--- config.mk ---
export PLATFORM = asap7
export DESIGN_NAME = prism_loader
export DESIGN_NICKNAME = d
export VERILOG_FILES = /design/src/rtl/prism_pkg.sv /design/src/rtl/prism_dbg_arb.sv /design/src/rtl/prism_loader.sv
export SDC_FILE = /design/constraint.sdc
export NUM_CORES = 1
export LEC_CHECK = 0
export ABC_AREA = 1
export BUFFER_PORTS_ARGS = -buffer_cell BUFx2_ASAP7_75t_R
export CORE_MARGIN = 0.5
export CORE_UTILIZATION = 51
export CORNER = WC
export DETAILED_ROUTE_END_ITERATION = 12
export HOLD_SLACK_MARGIN = 8.0
export PLACE_DENSITY = 0.8
export SYNTH_ARGS = -nofsm -noshare
export SYNTH_HDL_FRONTEND = slang
export SYNTH_HIERARCHICAL = 1
export SYNTH_MINIMUM_KEEP_SIZE = 0
export SYNTH_SLANG_ARGS = --single-unit
--- constraint.sdc ---
# times in ps, capacitances in fF
create_clock -name clk -period 360 [get_ports clk]
set_input_delay 18 -clock clk [delete_from_list [all_inputs] [get_ports clk]]
set_output_delay 18 -clock clk [all_outputs]
set_load 2 [all_outputs]
--- src/rtl/prism_pkg.sv ---
// Shared types and constants for the PRISM debug-port configuration loader.
package prism_pkg;

    localparam int PRISM_DBG_AW      = 6;
    localparam int PRISM_WORD_STRIDE = 4;

    typedef enum logic [2:0] {
        IDLE,
        HALT,
        COLLECT,
        WRITE,
        RELEASE
    } ld_state_t;

endpackage

--- src/rtl/prism_dbg_arb.sv ---
// Purpose: CPU-priority two-way mux onto the PRISM 32-bit debug write port.
// Latency: purely combinational, zero cycles.
// Backpressure: none here; the loader stalls itself whenever cpu_wr_i is high.
module prism_dbg_arb
    import prism_pkg::*;
(
    input  logic                    cpu_wr_i,
    input  logic [PRISM_DBG_AW-1:0] cpu_addr_i,
    input  logic [31:0]             cpu_wdata_i,
    input  logic                    ld_wr_i,
    input  logic [PRISM_DBG_AW-1:0] ld_addr_i,
    input  logic [31:0]             ld_wdata_i,
    output logic                    dbg_wr_o,
    output logic [PRISM_DBG_AW-1:0] dbg_addr_o,
    output logic [31:0]             dbg_wdata_o
);

    // Address and data sit at zero whenever the port is not being written.
    always_comb begin
        dbg_wr_o    = 1'b0;
        dbg_addr_o  = '0;
        dbg_wdata_o = '0;
        if (cpu_wr_i) begin
            dbg_wr_o    = 1'b1;
            dbg_addr_o  = cpu_addr_i;
            dbg_wdata_o = cpu_wdata_i;
        end else if (ld_wr_i) begin
            dbg_wr_o    = 1'b1;
            dbg_addr_o  = ld_addr_i;
            dbg_wdata_o = ld_wdata_i;
        end
    end

endmodule

--- src/rtl/prism_loader.sv ---
// Purpose: assemble a byte stream into LE 32-bit words and write them to PRISM tables, holding the FSM in reset.
// Latency: 2 + 5*WORDS cycles from start to done, +1 per stalled byte or CPU write during COLLECT/WRITE.
// Backpressure: byte_ready drops outside COLLECT and whenever a CPU write owns the debug port.
module prism_loader
    import prism_pkg::*;
#(
    parameter int unsigned                 WORDS     = 8,
    parameter logic [PRISM_DBG_AW-1:0]     BASE_ADDR = 6'h04
) (
    input  logic                    clk,
    input  logic                    rst,
    input  logic                    start,
    input  logic                    abort,
    input  logic                    byte_valid,
    input  logic [7:0]              byte_data,
    output logic                    byte_ready,
    input  logic                    cpu_wr,
    input  logic [PRISM_DBG_AW-1:0] cpu_addr,
    input  logic [31:0]             cpu_wdata,
    output logic                    dbg_wr,
    output logic [PRISM_DBG_AW-1:0] dbg_addr,
    output logic [31:0]             dbg_wdata,
    output logic                    fsm_reset,
    output logic                    fsm_enable,
    output logic                    busy,
    output logic                    done,
    output logic                    err
);

    localparam logic [3:0]              WORDS_L  = 4'(WORDS);
    localparam logic [PRISM_DBG_AW-1:0] STRIDE_L = PRISM_DBG_AW'(PRISM_WORD_STRIDE);

    ld_state_t               state_q, state_d;
    logic [1:0]              k_q, k_d;
    logic [3:0]              cnt_q, cnt_d;
    logic [PRISM_DBG_AW-1:0] addr_q, addr_d;
    logic [31:0]             word_q, word_d;
    logic                    fsm_enable_q, fsm_enable_d;
    logic                    err_q, err_d;
    logic                    ld_wr;

    assign busy       = (state_q != IDLE);
    assign fsm_reset  = (state_q == HALT) || (state_q == COLLECT) || (state_q == WRITE);
    assign fsm_enable = fsm_enable_q;
    assign done       = (state_q == RELEASE);
    assign err        = err_q;

    // Gating with rst keeps a synchronous reset from leaking a half-finished write.
    assign byte_ready = !rst && (state_q == COLLECT) && !cpu_wr;
    assign ld_wr      = !rst && (state_q == WRITE) && !cpu_wr;

    always_comb begin
        state_d      = state_q;
        k_d          = k_q;
        cnt_d        = cnt_q;
        addr_d       = addr_q;
        word_d       = word_q;
        fsm_enable_d = fsm_enable_q;
        err_d        = 1'b0;
        if (busy && abort) begin
            state_d      = IDLE;
            fsm_enable_d = 1'b0;
            err_d        = 1'b1;
        end else begin
            if (busy && start) begin
                err_d = 1'b1;
            end
            unique case (state_q)
                IDLE: begin
                    if (start && !abort) begin
                        state_d      = HALT;
                        k_d          = '0;
                        cnt_d        = '0;
                        addr_d       = BASE_ADDR;
                        fsm_enable_d = 1'b0;
                    end
                end
                HALT: state_d = COLLECT;
                COLLECT: begin
                    if (byte_valid && byte_ready) begin
                        word_d[{k_q, 3'b000} +: 8] = byte_data;
                        k_d = k_q + 2'd1;
                        if (k_q == 2'd3) begin
                            state_d = WRITE;
                        end
                    end
                end
                WRITE: begin
                    if (ld_wr) begin
                        addr_d = addr_q + STRIDE_L;
                        cnt_d  = cnt_q + 4'd1;
                        if (cnt_q + 4'd1 == WORDS_L) begin
                            state_d      = RELEASE;
                            fsm_enable_d = 1'b1;
                        end else begin
                            state_d = COLLECT;
                        end
                    end
                end
                RELEASE: state_d = IDLE;
                default: state_d = IDLE;
            endcase
        end
    end

    always_ff @(posedge clk) begin
        if (rst) begin
            state_q      <= IDLE;
            k_q          <= '0;
            cnt_q        <= '0;
            addr_q       <= '0;
            word_q       <= '0;
            fsm_enable_q <= 1'b0;
            err_q        <= 1'b0;
        end else begin
            state_q      <= state_d;
            k_q          <= k_d;
            cnt_q        <= cnt_d;
            addr_q       <= addr_d;
            word_q       <= word_d;
            fsm_enable_q <= fsm_enable_d;
            err_q        <= err_d;
        end
    end

    prism_dbg_arb u_arb (
        .cpu_wr_i    (cpu_wr),
        .cpu_addr_i  (cpu_addr),
        .cpu_wdata_i (cpu_wdata),
        .ld_wr_i     (ld_wr),
        .ld_addr_i   (addr_q),
        .ld_wdata_i  (word_q),
        .dbg_wr_o    (dbg_wr),
        .dbg_addr_o  (dbg_addr),
        .dbg_wdata_o (dbg_wdata)
    );

endmodule

==> flow_summary.json, run 1 <==
{
  "finalPower_mw": 0.5124,
  "cp_data_arrival_time_ps": 415,
  "hpwl_um": 762.9,
  "core_um2": 107.5,
  "path_max_fanout": 17,
  "fp-row-count": 38,
  "final_cells": 667,
  "grtUsagem2": 0.2248,
  "die_y_um": 11.54,
  "cts.htree.levels": 2,
  "clock_latency_ps": 88,
  "grt_pass1_wl_um": 1766,
  "slew_headroom": 0.3563,
  "root_buffer": "BUFx2",
  "drc_errors": 0,
  "worst_slack_ps": -72.68,
  "clock-sinks": 47,
  "holdCritPathClass": "in -> reg",
  "final_layout_size_suffix_gt1_frac": 0.4027,
  "yosys-top-cells-area": "DFFHQNx1, OAI21x1, NAND3x1",
  "fmaxAchievable_ghz": 2.311,
  "netlist_instances": 449,
  "yosysTopAreaCell": "DFFHQNx1",
  "cts_tree": "built",
  "end_kind": "primary output",
  "ant_nets": 0,
  "placedInstanceArea_um2": 63.70,
  "overflow": 0,
  "syn_area_um2": 56.64,
  "slew_violations": 0,
  "peakVddDrop_v": 0.003189,
  "synth_top_area_share": 0.2420,
  "max_stage_delay_ps": 105,
  "hold_slack_ps": 18.63,
  "crit_slowest_cell": "DFFHQNx1",
  "antenna_cells": 0,
  "p_leak_nw": 896.6,
  "holdPathStages": 5,
  "yosysWarnings": 33,
  "hold_viol": 0,
  "wirelength_um": 1065,
  "violations": "setup timing",
  "top_usage_layer": "M2",
  "gp_congestion": 0.5442,
  "drt_first_pass_iters": 3,
  "rsz0062_at_grt": "true",
  "vias": 4162,
  "grt_start_max_net_pins": 53,
  "dp_cells": 614,
  "die_w_um": 11.54,
  "pin_count": 97,
  "setup_viol": 87,
  "via_per_inst": 6.240,
  "grtUsageTotal": 0.09869,
  "avgSynthCellArea_um2": 0.1262,
  "nets": 642,
  "die_area_um2": 133.1,
  "min_period_ps": 432.7,
  "portBuffers": 96,
  "design_area_um2": 71.57,
  "multi_input_area_um2": 36.33,
  "crit_path_start_kind": "flip-flop",
  "layout_commonest_cell": "BUFx2",
  "crit_chain": "INVx3, NAND3x2, NOR2x2, BUFx12f, NAND2x1, OAI21x1, BUFx3",
  "clock_skew_ps": 8.815,
  "syn2layout_area_growth_pct": 26.36,
  "grt_pass1_vias": 4027,
  "seq_area_frac_synth": 0.2420,
  "ys_ff_latch": 47,
  "crit_required_ps": 342,
  "fin_tns_setup_ps": -5129,
  "cap_violations": 0,
  "post-route-period-util": 1.202,
  "grt_util_m3": 0.2054,
  "worst_slew_pin_slew_ps": 206.0,
  "synth_cell_types": 28,
  "clockBufferDepth": 2,
  "status": "finished with violations",
  "final_cell_mix": "BUFx2, OAI21x1, NAND2x1",
  "reg2reg_depth": 9,
  "path_class": "reg -> out",
  "drtIter0Drc": 59,
  "ff_latch_area_um2": 13.72,
  "nFillCells": 508,
  "numCtsBuffers": 5,
  "clk_pin_slew_ps": 69,
  "wl_per_cell_um": 1.597,
  "start_util": 0.5270,
  "power.density_nw_per_um2": 7158,
  "global_route.usage.m4": 0.02305
}
==> cells in the mapped netlist (all sizes together) <==
| master | n |
|---|---|
| NAND2 | 81 |
| NAND3 | 48 |
| OR3 | 1 |
| AND3 | 1 |
| OAI21 | 80 |
| AOI21 | 45 |
| AOI211 | 1 |
| NOR2 | 22 |
| OA21 | 4 |
| INV | 59 |
| DFFHQN | 47 |
| OR2 | 2 |
| AO21 | 7 |
| AND2 | 6 |
| TIELO | 1 |
| OA211 | 1 |
| BUF | 40 |
| XNOR2 | 2 |
| AND4 | 1 |
==> metrics by stage <==
step / util / setup WS, ps
after global placement: 0.5926 / -5.506
after CTS: 0.6419 / -69.20
after global routing: 0.6659 / -88.69
after detailed placement: 0.5926 / -16.81
after floorplan: - / -3.883
final: 0.6659 / -72.68
==> final cells by class <==
type / count / area share
Tap cell: 76 / 0.03096
Inverter: 59 / 0.03952
Tie cell: 2 / 0.001222
Multi-Input combinational cell: 302 / 0.5076
Timing Repair Buffer: 173 / 0.2147
Sequential cell: 47 / 0.1917
Clock inverter: 1 / 0.001426
Clock buffer: 7 / 0.01283
==> path summary, 6_finish.rpt <==
path,end,startpoint,slack (ps)
worst max-delay path,dbg_wdata[19],state_q[0],-73
worst min-delay path,word_q[29],byte_data[5],19
worst min register to register,word_q[8],word_q[8],92
worst max register to register,k_q[1],state_q[2],-65
==> cell families after synthesis <==
logic type,count (synthesis),share of synthesized area
buffers and inverters,99,0.1447
AO/OA/AOI/OAI,138,0.2806
other,1,0.0007722
AND/OR/NAND/NOR,162,0.3264
XOR/XNOR,2,0.005663
flip-flops,47,0.2420
==> per-layer routing <==
metal | wire length (um) | vias up
M1 | - | 1708
M2 | 373 | 2200
M3 | 569 | 198
M4 | 85 | 56
M5 | 36 | 0
M6 | 0 | 0
M7 | 0 | -
==> report_power, final <==
part	switching, mW	internal, mW
Combinational	0.177	0.110
Sequential	0.00879	0.135
Clock	0.0420	0.0386
==> registers in the layout (all words and copies together) (netlist names) <==
signal and flops:
addr_q 4, cnt_q 4, err 1, fsm_enable 1, k_q 2, state_q 3
word_q 32
==> repair_timing <==
item                                   4_1_cts  5_1_grt
hold buffers                                23        2
endpoints found under the hold margin       41        1
cloned                                       5        0
pin swaps                                    6        8
gates resized for setup                     60       35
setup buffers                                8        8
setup endpoints to repair                   85       88
==> worst max-delay path: cells and delay by family, from the launching register on <==
family	cells	cell delay [ps]
AOI/OAI and AO/OA	1	16
buffers and inverters	3	103
DFF	1	105
and+or+nand+nor	3	96
No activity file was read; power rests on OpenSTA's default activity.
==> run 2: changes to the inputs <==
--- a/config.mk
+++ b/config.mk
@@ -7,8 +7,10 @@
 export LEC_CHECK = 0
 export ABC_AREA = 1
 export BUFFER_PORTS_ARGS = -buffer_cell BUFx2_ASAP7_75t_R
+export CELL_PAD_IN_SITES_DETAIL_PLACEMENT = 1
+export CELL_PAD_IN_SITES_GLOBAL_PLACEMENT = 1
 export CORE_MARGIN = 0.5
-export CORE_UTILIZATION = 51
+export CORE_UTILIZATION = 39
 export CORNER = WC
 export DETAILED_ROUTE_END_ITERATION = 12
 export HOLD_SLACK_MARGIN = 8.0
==> run 2 against run 1 <==
The run still ends with setup timing unresolved. Core utilization decreased by 18 points. Worst hold slack lost 9.1 ps. First-iteration DRC count up 49%. Sequential share of layout area increased by 0.64 points. Maximum frequency grew 0.75%. Register-to-register slack improved by 4 ps. Flip-flop and latch count is the same. Worst setup slack better by 3.2 ps. Final area down 3.2%. Clock-buffer cell count down 1. Largest cell class unchanged.
==> flow_summary.json, run 2 (synthesis results as in run 1) <==
{
  "rsz0062_at_grt": "true",
  "final_cell_mix": "BUFx2, OAI21x1, NAND2x1",
  "drtIter0Drc": 88,
  "crit_chain": "BUFx2, BUFx6f, NAND2x2, NOR2x2, INVx2, BUFx2, BUFx2",
  "clockBufferDepth": 2,
  "cp_data_arrival_time_ps": 411,
  "crit_buf_inv": 5,
  "gp_congestion": 0.5383,
  "fmaxAchievable_ghz": 2.328,
  "worst_slew_pin_slew_ps": 196.8,
  "grt_start_max_net_pins": 43,
  "design_area_um2": 69.27,
  "cpMostUsedCell": "BUFx2",
  "die_y_um": 13.05,
  "status": "finished with violations",
  "pin_count": 97,
  "final_cells": 664,
  "grt_pass1_wl_um": 1906,
  "finalPower_mw": 0.4837,
  "cts.htree.levels": 2,
  "ant_nets": 0,
  "start_util": 0.3977,
  "final_layout_size_suffix_gt1_frac": 0.3681,
  "power.density_nw_per_um2": 6982,
  "drc_errors": 0,
  "clock-sinks": 47,
  "max_stage_delay_ps": 111,
  "crit_slowest_cell": "DFFHQNx2",
  "clk_pin_slew_ps": 43,
  "largestRegisters": "word_q: 32 flops, addr_q: 4 flops, cnt_q: 4 flops",
  "path_class": "reg -> out",
  "crit_required_ps": 342,
  "die_area_um2": 170.3,
  "grt_pass1_vias": 4076,
  "path_max_fanout": 5,
  "p_leak_nw": 858.6,
  "dp_cells": 631,
  "setup_viol": 87,
  "hold_slack_ps": 9.514,
  "nFillCells": 986,
  "utilization": 0.4864,
  "cap_violations": 0,
  "hpwl_um": 893.3,
  "largest_reg_flops": 32,
  "clock_latency_ps": 84,
  "post-route-period-util": 1.193,
  "antenna_cells": 0,
  "hold_viol": 0,
  "slew_violations": 0,
  "wl_per_cell_um": 1.776,
  "peakVddDrop_v": 0.002925,
  "clock_skew_ps": 6.206,
  "violations": "setup timing",
  "core_um2": 142.4,
  "worst_slack_ps": -69.47,
  "top_register": "word_q",
  "drt_first_pass_iters": 3,
  "holdCritPathClass": "in -> reg",
  "via_per_inst": 6.203,
  "cts_tree": "built",
  "numCtsBuffers": 5,
  "overflow": 0,
  "portBuffers": 96,
  "placedInstanceArea_um2": 64.56,
  "fp-row-count": 44,
  "die_w_um": 13.05,
  "min_period_ps": 429.5,
  "critPathTopFamily": "buffers and inverters",
  "wirelength_um": 1179,
  "slew_headroom": 0.3849,
  "vias": 4119,
  "grtUsageTotal": 0.08809,
  "end_kind": "primary output",
  "layout_commonest_cell": "BUFx2",
  "root_buffer": "BUFx4",
  "nets": 628,
  "syn2layout_area_growth_pct": 22.29,
  "crit_path_start_kind": "flip-flop"
}
-- run 2: layer usage --
layer  wire [um]  GRT usage
M7             0          0
M6             0          0
M5            31    0.01627
M4            83    0.01919
M3           611     0.1902
M2           452     0.1970
-- run 2: final timing paths --
check / startpoint / end / slack (ps) / cells after the start
worst max-delay path: state_q[2] / busy / -69 / 7
worst min-delay path: start / err / 10 / 3
worst max register to register: state_q[2] / cnt_q[0] / -61 / 8
worst min register to register: word_q[8] / word_q[8] / 94 / 3
-- run 2: worst register-to-register path: stages, from the launching register on --
cell and delay [ps]:
DFFHQNx2 111, BUFx2 42, BUFx6f 29, NAND2x2 36, AOI211x1 47, NOR2x2 45
BUFx6f 44, NAND3x1 21, AOI21x1 19
-- run 2: power breakdown --
part / switching (mW) / internal, mW
combinational: 0.171 / 0.103
sequential: 0.00744 / 0.135
clock: 0.0409 / 0.0254
-- run 2: timing repair --
| item | 4_1_cts | 5_1_grt |
|---|---|---|
| pin swaps | 8 | 6 |
| endpoints found under the setup margin | 86 | 87 |
| hold buffers | 10 | 0 |
| resized for setup | 60 | 7 |
| cloned | 3 | 0 |
| setup buffers | 8 | 5 |
| endpoints found under the hold margin | 33 | 0 |
-- run 2: cell type report --
class                           instances  area, um^2  area share
Clock inverter                          1      0.1166    0.001684
Timing Repair Buffer                  159       14.06      0.2029
Tie cell                                2     0.08748    0.001263
Tap cell                               88       2.566     0.03704
Clock buffer                            6      0.6269    0.009051
Inverter                               59       2.799     0.04041
Sequential cell                        47       13.72      0.1981
Multi-Input combinational cell        302       35.30      0.5096
-- run 2: through the flow --
step | TNS (ps) | setup WS [ps]
3_3_place_gp | -303.2 | -11.99
6_report | -4867 | -69.47
5_1_grt | -5990 | -82.25
4_1_cts | -3748 | -58.38
2_1_floorplan | -114.9 | -3.883
3_5_place_dp | -917.7 | -19.22
==> run 3: changes to the inputs <==
--- a/config.mk
+++ b/config.mk
@@ -14,7 +14,7 @@
 export CORNER = WC
 export DETAILED_ROUTE_END_ITERATION = 12
 export HOLD_SLACK_MARGIN = 8.0
-export PLACE_DENSITY = 0.8
+export PLACE_DENSITY = 0.86
 export SYNTH_ARGS = -nofsm -noshare
 export SYNTH_HDL_FRONTEND = slang
 export SYNTH_HIERARCHICAL = 1
==> run 3 against run 2 <==
Non-clock buffer count is 13 higher. The run still ends with setup timing unresolved. Global-route usage decreased by 0.16 points. Clock skew shrank 0.38 ps. Largest power group unchanged. Flip-flop and latch count unchanged. Critical path type unchanged. Clock-buffer cell count unchanged. Worst hold slack gained 9.3 ps. Wire length increased by 18%. Core utilization rose by 5.0 points. Power up 13%. Critical path depth did not move. First-iteration DRC count is 52% lower. Largest cell class unchanged. Highest routed layer unchanged.
==> flow_summary.json, run 3 (synthesis results as in run 1) <==
{
  "status": "finished with violations",
  "violations": "setup timing",
  "min_period_ps": 427.8,
  "largest_reg_flops": 32,
  "overflow": 0,
  "wl_per_cell_um": 2.060,
  "setup_viol": 87,
  "final_layout_size_suffix_gt1_frac": 0.4356,
  "cap_violations": 0,
  "holdCritPathClass": "in -> reg",
  "nets": 642,
  "wirelength_um": 1397,
  "fin_tns_setup_ps": -4721,
  "via_per_inst": 6.354,
  "critPathTopFamily": "buffers and inverters",
  "fp-row-count": 44,
  "cts.htree.levels": 2,
  "die_area_um2": 170.3,
  "clockBufferDepth": 2,
  "m3_length_um": 808,
  "ff_latch_area_um2": 13.72,
  "peakVddDrop_v": 0.002507,
  "end_kind": "primary output",
  "crit_slowest_cell": "DFFHQNx1",
  "slew_violations": 0,
  "multi_input_area_um2": 39.19,
  "utilization": 0.5364,
  "top_register": "word_q",
  "portBuffers": 96,
  "path_max_fanout": 16,
  "worst_slack_ps": -67.83,
  "grt_pass1_wl_um": 1883,
  "root_buffer": "BUFx4",
  "drtIter0Drc": 42,
  "grt_pass1_vias": 4198,
  "dp_slack_ps": -18.74,
  "path_class": "reg -> out",
  "die_y_um": 13.05,
  "largestRegisters": "word_q: 32 flops, addr_q: 4 flops, cnt_q: 4 flops",
  "rsz0062_at_grt": "true",
  "grt_start_max_net_pins": 53,
  "layout_commonest_cell": "BUFx2",
  "nFillCells": 976,
  "max_stage_delay_ps": 98,
  "die_w_um": 13.05,
  "power.density_nw_per_um2": 7185,
  "clk_pin_slew_ps": 40,
  "final_cell_mix": "BUFx2, OAI21x1, NAND2x1",
  "drc_errors": 0,
  "wl_m2_um": 473,
  "slew_headroom": 0.3934,
  "clock_skew_ps": 5.823,
  "numCtsBuffers": 5,
  "antenna_cells": 0,
  "crit_chain": "INVx3, NAND3x2, NOR2x2, BUFx12f, NAND2x1, OAI21x1, BUFx3",
  "crit_required_ps": 342,
  "cts_tree": "built",
  "vias": 4308,
  "crit_buf_inv": 3,
  "ant_nets": 0,
  "pin_count": 97,
  "grtUsageTotal": 0.08650,
  "start_util": 0.3977,
  "syn2layout_area_growth_pct": 34.88,
  "crit_path_start_kind": "flip-flop",
  "post-route-period-util": 1.188,
  "hpwl_um": 889.7,
  "clock-sinks": 47,
  "core_um2": 142.4,
  "final_cells": 678,
  "dp_cells": 631,
  "drt_first_pass_iters": 3,
  "cp_data_arrival_time_ps": 410,
  "gp_congestion": 0.5292,
  "wl_m4_um": 79,
  "fmaxAchievable_ghz": 2.337,
  "worst_slew_pin_slew_ps": 194.1,
  "hold_viol": 0,
  "clock_latency_ps": 85,
  "p_leak_nw": 1005,
  "finalPower_mw": 0.5489
}
## run 3: layer usage
metal | vias to the layer above | share of wire | GRT usage
M4 | 56 | 0.057 | 0.01655
M1 | 1687 | - | -
M7 | - | 0 | 0
M3 | 192 | 0.58 | 0.1994
M6 | 0 | 0 | 0
M5 | 0 | 0.026 | 0.01878
M2 | 2373 | 0.34 | 0.1781
## run 3: final cells by class
type / count / area share
multi-input combinational: 302 / 0.5130
sequential: 47 / 0.1796
tap: 88 / 0.03359
tie: 2 / 0.001145
clock buffer: 6 / 0.009351
clock inverter: 1 / 0.001336
timing repair inverter: 1 / 0.0007634
timing repair buffer: 172 / 0.2237
inverter: 59 / 0.03760
## run 3: metrics by stage
stage | area (um^2) | hold WS (ps)
2_1_floorplan | 56.70 | 45.06
6_report | 76.40 | 18.80
3_5_place_dp | 64.59 | 79.21
4_1_cts | 68.12 | 9.472
5_1_grt | 76.40 | 19.33
3_3_place_gp | 64.59 | 79.81
## run 3: tightest hold or removal path: stages
cell	delay (ps)
BUFx3	22
BUFx6f	49
AOI21x1	26
## run 3: path summary, 6_finish.rpt
kind / start / depth (start not counted) / slack (ps) / to
setup / recovery: state_q[1] / 7 / -68 / dbg_wdata[5]
hold / removal: rst / 3 / 19 / word_q[2]
setup reg to reg: state_q[2] / 10 / -64 / word_q[0]
hold reg to reg: word_q[20] / 3 / 95 / word_q[20]
## run 3: power by group
part	switching, mW	total [mW]	internal [mW]
registers	0.00784	0.143	0.135
clock network	0.0423	0.0726	0.0304
logic	0.203	0.334	0.130
total	0.253	0.549	0.295
## run 3: what timing repair did
action,CTS,global route
setup buffers,6,19
resized for setup,52,84
gates cloned,1,6
pin swaps,2,20
hold buffers,10,1
endpoints found under the setup margin,85,87
endpoints found under the hold margin,33,1
